$ cat config.mk
export PLATFORM = ihp-sg13g2
export DESIGN_NAME = usb_tx_packetizer
export DESIGN_NICKNAME = d
export VERILOG_FILES = /design/src/rtl/usb_tx_packetizer.sv
export SDC_FILE = /design/constraint.sdc
export NUM_CORES = 1
export LEC_CHECK = 0
export ABC_AREA = 0
export BUFFER_PORTS_ARGS = -buffer_cell sg13g2_buf_2
export CAP_MARGIN = 5
export CORE_MARGIN = 30
export CORE_UTILIZATION = 45
export CTS_CLUSTER_SIZE = 4
export DETAILED_ROUTE_END_ITERATION = 16
export GPL_TIMING_DRIVEN = 0
export PLACE_DENSITY = 0.76
export REMOVE_ABC_BUFFERS = 1
export SLEW_MARGIN = 25
export SYNTH_ARGS = -nofsm -noshare
export SYNTH_HDL_FRONTEND = slang
export SYNTH_SLANG_ARGS = --single-unit
$ cat constraint.sdc
create_clock -name clk -period 1.6 [get_ports clk]
set_input_delay 0.24 -clock clk [delete_from_list [all_inputs] [get_ports clk]]
set_output_delay 0.24 -clock clk [all_outputs]
set_load 0.01 [all_outputs]
$ cat src/rtl/usb_tx_packetizer.sv
// USB data-packet transmitter.
// Pulls payload bytes from an upstream byte queue and frames them as a USB
// DATA0/DATA1 packet (PID, payload, CRC-16 low byte, CRC-16 high byte) towards
// a byte serializer using a valid/ready handshake. A data toggle, flipped by
// the host ACK, selects the PID. All outputs come straight from registers.
module usb_tx_packetizer #(
   parameter int MAX_PKT = 64
) (
   input  logic                           clk,
   input  logic                           rst,
   input  logic                           start,
   input  logic                           ack,
   input  logic                           fifo_empty,
   output logic                           fifo_rd,
   input  logic [7:0]                     fifo_data,
   output logic [7:0]                     tx_data,
   output logic                           tx_valid,
   input  logic                           tx_ready,
   output logic                           tx_last,
   output logic                           busy,
   output logic [$clog2(MAX_PKT+1)-1:0]   byte_count
);

   localparam int              CW        = $clog2(MAX_PKT + 1);
   localparam logic [CW-1:0]   MAX_CNT   = CW'(MAX_PKT);
   localparam logic [7:0]      PID_DATA0 = 8'hC3;
   localparam logic [7:0]      PID_DATA1 = 8'h4B;
   localparam logic [15:0]     CRC_INIT  = 16'hFFFF;
   localparam logic [15:0]     CRC_POLY  = 16'hA001;

   typedef enum logic [2:0] {
      S_IDLE  = 3'd0,
      S_PID   = 3'd1,
      S_FETCH = 3'd2,
      S_LOAD  = 3'd3,
      S_DATA  = 3'd4,
      S_CRC_L = 3'd5,
      S_CRC_H = 3'd6
   } state_t;

   // CRC-16/USB byte update: reflected polynomial, data consumed LSB first.
   function automatic logic [15:0] crc16_update(input logic [15:0] crc_in,
                                                input logic [7:0]  data_in);
      logic [15:0] c;
      c = crc_in ^ {8'h00, data_in};
      for (int i = 0; i < 8; i++) begin
         if (c[0]) begin
            c = (c >> 1) ^ CRC_POLY;
         end else begin
            c = c >> 1;
         end
      end
      return c;
   endfunction

   state_t          state_r,    state_s;
   logic            toggle_r,   toggle_s;
   logic [CW-1:0]   count_r,    count_s;
   logic [15:0]     crc_r,      crc_s;
   logic [7:0]      hold_r,     hold_s;
   logic [7:0]      tx_data_r,  tx_data_s;
   logic            tx_valid_r, tx_valid_s;
   logic            tx_last_r,  tx_last_s;
   logic            fifo_rd_r,  fifo_rd_s;
   logic            busy_r,     busy_s;
   logic            xfer_s;

   // Next-state, datapath and next-output decode; outputs are derived from
   // the next state so they can be registered without adding latency.
   always_comb begin
      state_s    = state_r;
      toggle_s   = toggle_r;
      count_s    = count_r;
      crc_s      = crc_r;
      hold_s     = hold_r;
      xfer_s     = tx_valid_r & tx_ready;

      case (state_r)
         S_IDLE: begin
            // ack is applied before the PID is chosen, so start+ack together
            // sends the packet with the already-flipped toggle.
            toggle_s = toggle_r ^ ack;
            if (start) begin
               state_s = S_PID;
               count_s = '0;
               crc_s   = CRC_INIT;
            end else begin
               state_s = S_IDLE;
            end
         end
         S_PID: begin
            if (xfer_s) begin
               if ((count_r < MAX_CNT) && !fifo_empty) begin
                  state_s = S_FETCH;
               end else begin
                  state_s = S_CRC_L;
               end
            end else begin
               state_s = S_PID;
            end
         end
         S_FETCH: begin
            state_s = S_LOAD;
         end
         S_LOAD: begin
            hold_s  = fifo_data;
            crc_s   = crc16_update(crc_r, fifo_data);
            state_s = S_DATA;
         end
         S_DATA: begin
            if (xfer_s) begin
               // Decide on the post-increment count so the payload stops
               // exactly at MAX_PKT; the leftover bytes stay queued.
               count_s = count_r + CW'(1);
               if ((count_s < MAX_CNT) && !fifo_empty) begin
                  state_s = S_FETCH;
               end else begin
                  state_s = S_CRC_L;
               end
            end else begin
               state_s = S_DATA;
            end
         end
         S_CRC_L: begin
            if (xfer_s) begin
               state_s = S_CRC_H;
            end else begin
               state_s = S_CRC_L;
            end
         end
         S_CRC_H: begin
            if (xfer_s) begin
               state_s = S_IDLE;
            end else begin
               state_s = S_CRC_H;
            end
         end
         default: begin
            state_s = S_IDLE;
         end
      endcase

      tx_data_s  = tx_data_r;
      tx_valid_s = 1'b0;
      tx_last_s  = 1'b0;
      fifo_rd_s  = 1'b0;
      busy_s     = 1'b1;

      case (state_s)
         S_IDLE: begin
            busy_s = 1'b0;
         end
         S_PID: begin
            tx_valid_s = 1'b1;
            if (toggle_s) begin
               tx_data_s = PID_DATA1;
            end else begin
               tx_data_s = PID_DATA0;
            end
         end
         S_FETCH: begin
            fifo_rd_s = 1'b1;
         end
         S_LOAD: begin
            tx_data_s = tx_data_r;
         end
         S_DATA: begin
            tx_valid_s = 1'b1;
            tx_data_s  = hold_s;
         end
         S_CRC_L: begin
            tx_valid_s = 1'b1;
            tx_data_s  = ~crc_s[7:0];
         end
         S_CRC_H: begin
            tx_valid_s = 1'b1;
            tx_last_s  = 1'b1;
            tx_data_s  = ~crc_s[15:8];
         end
         default: begin
            busy_s = 1'b0;
         end
      endcase
   end

   // State, datapath and output registers; reset wins over every input.
   always_ff @(posedge clk) begin
      if (rst) begin
         state_r    <= S_IDLE;
         toggle_r   <= 1'b0;
         count_r    <= '0;
         crc_r      <= 16'h0000;
         hold_r     <= 8'h00;
         tx_data_r  <= 8'h00;
         tx_valid_r <= 1'b0;
         tx_last_r  <= 1'b0;
         fifo_rd_r  <= 1'b0;
         busy_r     <= 1'b0;
      end else begin
         state_r    <= state_s;
         toggle_r   <= toggle_s;
         count_r    <= count_s;
         crc_r      <= crc_s;
         hold_r     <= hold_s;
         tx_data_r  <= tx_data_s;
         tx_valid_r <= tx_valid_s;
         tx_last_r  <= tx_last_s;
         fifo_rd_r  <= fifo_rd_s;
         busy_r     <= busy_s;
      end
   end

   assign tx_data    = tx_data_r;
   assign tx_valid   = tx_valid_r;
   assign tx_last    = tx_last_r;
   assign fifo_rd    = fifo_rd_r;
   assign busy       = busy_r;
   assign byte_count = count_r;

endmodule
==> impl_metrics.toml, run 1 <==
[outcome]
status = "complete, no violations"

[placed_design]
port_buffers = 32
hpwl_mm = 6.99
gp_congestion = 0.486

[pwr]
p_leak_nw = 297
vdd_drop_max_v = 0.00333
powerDensity_nw_per_um2 = 453
design_power_total_mw = 2.52

[global_routing]
overflow = 0
track_usage_pct = 4.83
grt_max_degree = 9
grt_pass1_wl_mm = 14.0
grt_antenna_before_repair = 0
grt_pass1_vias = 2144

[timing]
whs_ns = 0.174
period_needed_ns = 1.56
relSlewSlack_pct = 89.1
tightestPinTransition_ns = 0.273
hold_viol_final = 0
setup_tns_ns = 0
drv_fanout = 0
setup_viol = 0
rsz0062_at_grt = "yes"
slew_viol_final = 0
period_share_pct = 97.5
clock_skew_ns = 0.00456
clock.fmax_ghz = 0.641

[setup_path]
setup.worst_path.start_class = "flop"
cp_common_cell = "a221oi_1"
worstPathRequired_ns = 1.69
cp_slowest_stage_delay_ns = 0.20
path_class = "flop to flop"
cp-end-kind = "flop"
critPathArrivalTime_ns = 1.65
path_max_fanout = 6
cp_slowest_cell = "dfrbpq_2"
path_cells = "and3_2 > and4_1 > xnor2_1 > a221oi_1 > and2_2 > buf_8 > and2_2 > a221oi_1 > a221oi_1"

[synth]
synth_cell_types = 32
postSynthCellCount = 281
ys_seq_area_share_pct = 49.8
syn_area_um2 = 4620
synth-seq-cells = 47
syn_area_per_cell_um2 = 16.5
ys_warn_count = 1

[clock_network]
insertion_delay_ns = 0.23
path_clk_slew_ns = 0.05
h-tree-depth = 3
clock_sinks = 47
cts_made_buffers = 9
hold_buffers = 0
cts_tree = "built"
clock_path_buffers = 2
root_buffer = "buf_4"

[floorplan]
nWellTaps = 0
die_h_um = 161
num_io_pins = 33
num_rows = 26
initial_core_util_pct = 46.7
core_area_um2 = 9910
die-area_um2 = 26000
die_width_um = 161

[min_path]
holdCritPathClass = "primary input to flop"

[layout]
mostFrequentLayoutCells = "tiehi (47), dfrbpq_1 (44), nor2_1 (38)"
drive_gt1_share_pct = 15.8
diodes = 0
n_fill_cell = 556
synthToLayoutAreaGrowth_pct = 20.1
final_common_cell = "tiehi"
final_nets = 402

[route]
final_antenna_net_count = 0
metal2Wirelength_mm = 4.84
first_iter_violations = 158
routed_wl_mm = 9.08
vias = 2157
wl_metal3_mm = 3.81
wire_per_inst_um = 23.5
route.metal4.wl_um = 432
first_pass_iters = 4
drt-vias-per-instance = 5.57
drc = 0

[job]
maxCapViolCount = 0
[repair_timing]
item / in CTS / in global routing
setup buffers: 6 / 9
resized for setup: 13 / 5
pin swaps: 6 / 9
endpoints found under the setup margin: 9 / 8
hold endpoints to repair: 0 / 0
[sequential cells by signal, summed over array words and instances (netlist names)]
register	cells
busy	1
byte_count	7
crc_r	16
fifo_rd	1
hold_r	8
state_r	3
toggle_r	1
tx_data	8
tx_last	1
tx_valid	1
[stage by stage]
step                util (%)  std cells  worst slack [ns]  instance area (µm²)
floorplan                  -        314          0.000515                 4830
global placement        51.7        346            -0.411                 5120
detailed placement      52.9        363            -0.276                 5250
CTS                     55.1        379           0.00257                 5460
global route            56.1        387           -0.0540                 5550
finish                  56.1        387            0.0398                 5550
[synthesized netlist by cell type (all sizes together)]
cell type	n	area [µm²]
a21o	2	25.4
a21oi	17	154
a221oi	12	174
a22oi	3	32.5
and2	19	174
and3	2	25.4
and4	1	14.5
buf	13	127
dfrbpq	47	2300
inv	8	45.4
mux2	8	145
nand2	22	160
nand2b	8	72.6
nand3	5	45.4
nand3b	3	38.1
nor2	41	305
nor2b	9	81.6
nor3	3	27.2
nor4	2	21.8
o21ai	27	245
or2	1	9.07
or4	1	14.5
tiehi	1	7.26
xnor2	21	305
xor2	5	72.6
[cell type report]
class	instances	area (µm²)	area share (%)
clock buffer	9	131	2.35
timing repair buffer	63	570	10.3
multi-input combinational	212	2150	38.8
clock inverter	1	5.44	0.0980
tie	47	341	6.14
sequential	47	2310	41.6
inverter	8	45.4	0.817
[cell families (layout without fill, tap and decap cells)]
kind of cell	count (synthesis)	count (layout)	share of synthesized area [%]
other	1	47	0.157
DFF	47	47	49.8
buffers and inverters	21	81	3.73
and+or+nand+nor	117	117	21.4
xor gates and xnor gates	26	26	8.16
muxes	8	8	3.14
AOI/OAI and AO/OA	61	61	13.7
[worst max-delay path: cells and delay by family, from the launching register on]
kind	cells	cell delay (ns)
buffers and inverters	1	0.09
AOI/OAI and AO/OA	3	0.43
xor gates and xnor gates	1	0.11
DFF	1	0.20
and+or+nand+nor	4	0.59
[worst paths after layout]
kind / from / to / slack, ns / cells after the start
setup reg to reg: byte_count[2] / tx_data[7] / 0.04 / 9
hold / removal: rst / tx_last / 0.17 / 2
hold reg to reg: tx_data[4] / tx_data[4] / 0.30 / 2
setup / recovery: byte_count[2] / tx_data[7] / 0.04 / 9
[routing by layer]
metal,track usage (%),vias up,share of wire [%]
Metal3,7.17,65,42
Metal2,12.6,936,53
Metal4,0.172,0,4.8
Metal1,-,1156,-
Metal5,0,-,0
[power by group]
part / switching (mW) / internal, mW / total [mW]
Combinational: 0.210 / 0.163 / 0.374
Clock: 0.245 / 0.209 / 0.454
Sequential: 0.0261 / 1.66 / 1.69
No activity file was read; power rests on OpenSTA's default activity.
==> run 2: changes to the inputs <==
- PLACE_DENSITY: 0.76 -> 0.66
==> run 2 against run 1 <==
The run now ends with setup timing unresolved. Flip-flop and latch count unchanged. Non-clock buffer count rose by 5. Core utilization is essentially flat. Wire length increased by 1.2%. Sequential power is essentially flat. Sequential share of layout area barely moved. First-iteration DRC count decreased by 16%.
==> impl_metrics.toml, run 2 (synthesis gave the netlist of run 1 again) <==
[outcome]
status = "finished with violations"
violations = "setup timing"

[layout]
final_nets = 407
fin_area_um2 = 5550
largest_reg_flops = 16
diodes = 0
synthToLayoutAreaGrowth_pct = 20.0
regMostFlops = "crc_r"
final_common_cell = "tiehi"
drive_gt1_share_pct = 14.0
mostFrequentLayoutCells = "tiehi (47), dfrbpq_1 (44), nor2_1 (39)"

[pwr]
powerDensity_nw_per_um2 = 456
p_switching_mw = 0.500
swShare_pct = 19.7
clockPowerShare_pct = 18.6
p_comb_share_pct = 14.7
internal_power_mw = 2.03
p_leak_nw = 291
design_power_total_mw = 2.53
vdd_drop_max_v = 0.00395
sequentialPowerShare_pct = 66.7

[setup_path]
cp-end-kind = "flop"
path_max_fanout = 7
crit_buf_inv = 2
setup.worst_path.start_class = "flop"
cp_common_cell = "a221oi_1"
crit_family = "simple AND/OR/NAND/NOR gates"
worstPathRequired_ns = 1.70
path_class = "flop to flop"
cp_slowest_stage_delay_ns = 0.21
cp_slowest_cell = "dfrbpq_2"
critPathArrivalTime_ns = 1.71
path_cells = "and3_2 > and4_1 > xnor2_1 > a221oi_1 > and2_2 > buf_8 > buf_2 > nor2_2 > a221oi_1"

[route]
drt-vias-per-instance = 5.52
wire_per_inst_um = 23.4
first_iter_violations = 132
first_pass_iters = 4
final_antenna_net_count = 0
routed_wl_mm = 9.19
vias = 2163
drc = 0

[timing]
drv_fanout = 0
setup_viol = 1
clock.fmax_ghz = 0.622
rsz0062_at_grt = "yes"
clock_skew_ns = 0.00721
setup_ws_ns = -0.00655
period_share_pct = 100
slew_viol_final = 0
hold_viol_final = 0
tightestPinTransition_ns = 0.267
period_needed_ns = 1.61
relSlewSlack_pct = 89.3

[clock_network]
clock_path_buffers = 2
cts_made_buffers = 9
h-tree-depth = 3
path_clk_slew_ns = 0.05
root_buffer = "buf_4"
cts_tree = "built"
clock_sinks = 47
insertion_delay_ns = 0.24

[global_routing]
grt_pass1_vias = 2270
grt_max_degree = 9
grt_antenna_before_repair = 0
overflow = 0
grt_pass1_wl_mm = 14.3
track_usage_pct = 4.88

[placed_design]
port_buffers = 32
gp_congestion = 0.484
hpwl_mm = 6.88
placed_area_um2 = 5250
post-place-ws_ns = -0.264

[floorplan]
core_area_um2 = 9910
initial_core_util_pct = 46.7
die-area_um2 = 26000
die_h_um = 161
num_io_pins = 33
die_width_um = 161
nWellTaps = 0
num_rows = 26

[min_path]
holdCritPathClass = "primary input to flop"

[job]
maxCapViolCount = 0
run 2: changes by cell type in the layout (fill, tap and decap cells not counted), sizes merged:
cell | before | now
buf | 72 | 77
run 2: repair_timing:
action / 4_1_cts / 5_1_grt
setup buffers: 10 / 8
hold buffers: 0 / 0
endpoints found under the setup margin: 9 / 9
cloned: 0 / 0
pin swaps: 7 / 12
gates resized for setup: 9 / 1
run 2: layer usage:
layer	wire length, µm	vias to the layer above	track usage [%]
Metal1	-	1165	-
Metal5	0	-	0
Metal4	189	0	0
Metal3	4120	35	7.71
Metal2	4880	963	12.3
run 2: final timing paths:
| path | depth (start not counted) | from | slack [ns] | end |
|---|---|---|---|---|
| max | 9 | byte_count[1] | -0.007 | tx_data[7] |
| min | 4 | fifo_empty | 0.28 | fifo_rd |
| max reg2reg | 9 | byte_count[1] | -0.007 | tx_data[7] |
| min reg2reg | 2 | tx_data[2] | 0.30 | tx_data[2] |
run 2: stage by stage:
stage	util (%)	setup TNS (ns)	std cells	hold WS (ns)
5_1_grt	56.0	-0.693	392	0.287
3_3_place_gp	51.7	-7.50	346	0.288
3_5_place_dp	53.0	-1.50	364	0.292
2_1_floorplan	-	0	314	0.293
4_1_cts	55.4	0	384	0.264
6_report	56.0	-0.00655	392	0.280
run 2: worst register-to-register path, stage delays in order (launching register included):
cell      delay [ns]
dfrbpq_2        0.21
and3_2          0.14
and4_1          0.17
xnor2_1         0.11
a221oi_1        0.20
and2_2          0.18
buf_8           0.08
buf_2           0.10
nor2_2          0.10
a221oi_1        0.18
run 2: power by group through the flow:
stage / registers [mW] / logic, mW / clock network [mW]
2_1_floorplan: 1.71 / 0.237 / 0
3_5_place_dp: 1.71 / 0.350 / 0
5_1_grt: 1.69 / 0.408 / 0.526
4_1_cts: 1.69 / 0.364 / 0.488
6_report: 1.69 / 0.372 / 0.472
3_3_place_gp: 1.71 / 0.337 / 0
run 2: final cells by class:
type	instances	area (µm²)
tie	47	341
clock inverter	1	5.44
multi-input combinational	212	2150
fill	571	4360
sequential	47	2310
timing repair buffer	68	573
clock buffer	9	131
inverter	8	45.4
==> run 3: changes to the inputs <==
- CORE_ASPECT_RATIO: unset -> 0.8
==> run 3 against run 2 <==
The run still ends with setup timing unresolved. Die area grew 0.29%. Register-to-register slack got worse by 0.05 ns. Via count rose by 2.6%. First-iteration DRC count grew 32%. Sequential power about the same. Count of clock-buffer cells in the layout did not move. Critical path depth grew 1. Fmax shrank 3.2%. Largest cell class unchanged.
==> impl_metrics.toml, run 3 (synthesis gave the netlist of run 1 again) <==
[outcome]
status = "finished with violations"
violations = "setup timing"

[route]
final_antenna_net_count = 0
vias = 2220
first_iter_violations = 174
routed_wl_mm = 9.88
wire_per_inst_um = 24.7
drt-vias-per-instance = 5.56
first_pass_iters = 4
drc = 0

[layout]
final_cell_count_no_fill = 399
diodes = 0
drive_gt1_share_pct = 16.8
final_common_cell = "tiehi"
final_nets = 414
largest_reg_flops = 16
regMostFlops = "crc_r"
fin_area_um2 = 5650
n_fill_cell = 565
mostFrequentLayoutCells = "tiehi (47), dfrbpq_1 (44), buf_2 (41)"
synthToLayoutAreaGrowth_pct = 22.1

[setup_path]
worstPathRequired_ns = 1.70
cp-end-kind = "flop"
crit_buf_inv = 2
worst-r2r-cell-count = 10
cp_slowest_stage_delay_ns = 0.20
cp_slowest_cell = "dfrbpq_2"
worstSetupPathDepth = 10
r2r_slack_ns = -0.06
cp_common_cell = "a221oi_1"
path_max_fanout = 4
reg2reg_to = "tx_data[7]"
setup.worst_path.start_class = "flop"
path_class = "flop to flop"
critPathArrivalTime_ns = 1.76
timing.rr.start = "byte_count[1]"
crit_family = "simple AND/OR/NAND/NOR gates"
worstSetupStartpoint = "byte_count[1]"
path_cells = "and3_2 > and4_2 > xnor2_1 > buf_1 > a221oi_1 > and2_2 > buf_1 > and2_2 > a221oi_1 > a221oi_1"
crit_end = "tx_data[7]"

[floorplan]
initial_core_util_pct = 47.2
die-area_um2 = 26100
core_area_um2 = 9810
num_io_pins = 33
nWellTaps = 0
die_width_um = 173
num_rows = 23
die_h_um = 151

[clock_network]
clock_path_buffers = 2
cts_made_buffers = 9
root_buffer = "buf_4"
cts_tree = "built"
clock_sinks = 47
insertion_delay_ns = 0.24
h-tree-depth = 3
hold_buffers = 0
path_clk_slew_ns = 0.05

[timing]
setup_ws_ns = -0.0599
clock_skew_ns = 0.0104
whs_ns = 0.298
setup_viol = 5
period_needed_ns = 1.66
period_share_pct = 104
slew_viol_final = 0
hold_viol_final = 0
tightestPinTransition_ns = 0.306
clock.fmax_ghz = 0.602
relSlewSlack_pct = 87.8
drv_fanout = 0
rsz0062_at_grt = "yes"

[pwr]
p_leak_nw = 280
internal_power_mw = 2.04
sequentialPowerShare_pct = 66.4
powerDensity_nw_per_um2 = 451
clockPowerShare_pct = 18.4
design_power_total_mw = 2.54
p_comb_share_pct = 15.2
vdd_drop_max_v = 0.00834
swShare_pct = 19.7
p_switching_mw = 0.502

[placed_design]
place_inst = 364
hpwl_mm = 7.33
post-place-ws_ns = -0.305
gp_congestion = 0.481
port_buffers = 32
placed_area_um2 = 5250

[global_routing]
overflow = 0
grt_antenna_before_repair = 0
grt_pass1_vias = 2283
grt_pass1_wl_mm = 14.8
track_usage_pct = 5.09
grt_max_degree = 9

[min_path]
holdCritPathClass = "primary input to flop"

[job]
maxCapViolCount = 0
-- run 3: changes by cell type in the layout (fill, tap and decap cells not counted), sizes merged --
cell	change
buf	+7
-- run 3: area by class of cell --
cell class | count | area (µm²) | area share, %
clock buffer | 9 | 131 | 2.31
timing repair buffer | 75 | 651 | 11.5
clock inverter | 1 | 5.44 | 0.0964
tie | 47 | 341 | 6.04
sequential | 47 | 2310 | 40.9
multi-input combinational | 212 | 2160 | 38.3
inverter | 8 | 49.0 | 0.867
-- run 3: routing by layer --
metal | up-vias | wire, µm | track usage [%]
Metal5 | - | 0 | 0
Metal4 | 0 | 286 | 0.246
Metal3 | 56 | 4420 | 8.45
Metal2 | 982 | 5170 | 12.2
Metal1 | 1182 | - | -
-- run 3: how the worst min path moves through the flow --
stage	cells after the start	startpoint	end	slack, ns
floorplan	1	rst	busy	0.29
global placement	2	tx_data[4]	tx_data[4]	0.29
detailed placement	2	tx_data[5]	tx_data[5]	0.29
CTS	3	fifo_data[4]	hold_r[4]	0.29
global route	3	fifo_data[4]	hold_r[4]	0.28
finish	3	fifo_data[2]	hold_r[2]	0.30
-- run 3: timing repair --
action / 4_1_cts / 5_1_grt
gates resized for setup: 9 / 15
pin swaps: 6 / 17
setup buffers: 14 / 12
setup endpoints to repair: 9 / 11
-- run 3: stage by stage --
step | TNS [ns] | util, %
floorplan | 0 | -
finish | -0.149 | 57.6
global route | -0.751 | 57.6
detailed placement | -2.20 | 53.6
global placement | -7.09 | 52.2
CTS | -0.0125 | 56.2
-- run 3: tightest hold or removal path, stage by stage --
cell,delay (ns)
buf_2,0.07
mux2_1,0.12
and2_1,0.08
-- run 3: power groups by stage --
| stage | clock network (mW) | logic, mW | registers [mW] |
|---|---|---|---|
| 2_1_floorplan | 0 | 0.237 | 1.71 |
| 3_5_place_dp | 0 | 0.349 | 1.71 |
| 3_3_place_gp | 0 | 0.337 | 1.71 |
| 6_report | 0.469 | 0.386 | 1.69 |
| 4_1_cts | 0.482 | 0.356 | 1.69 |
| 5_1_grt | 0.514 | 0.421 | 1.69 |
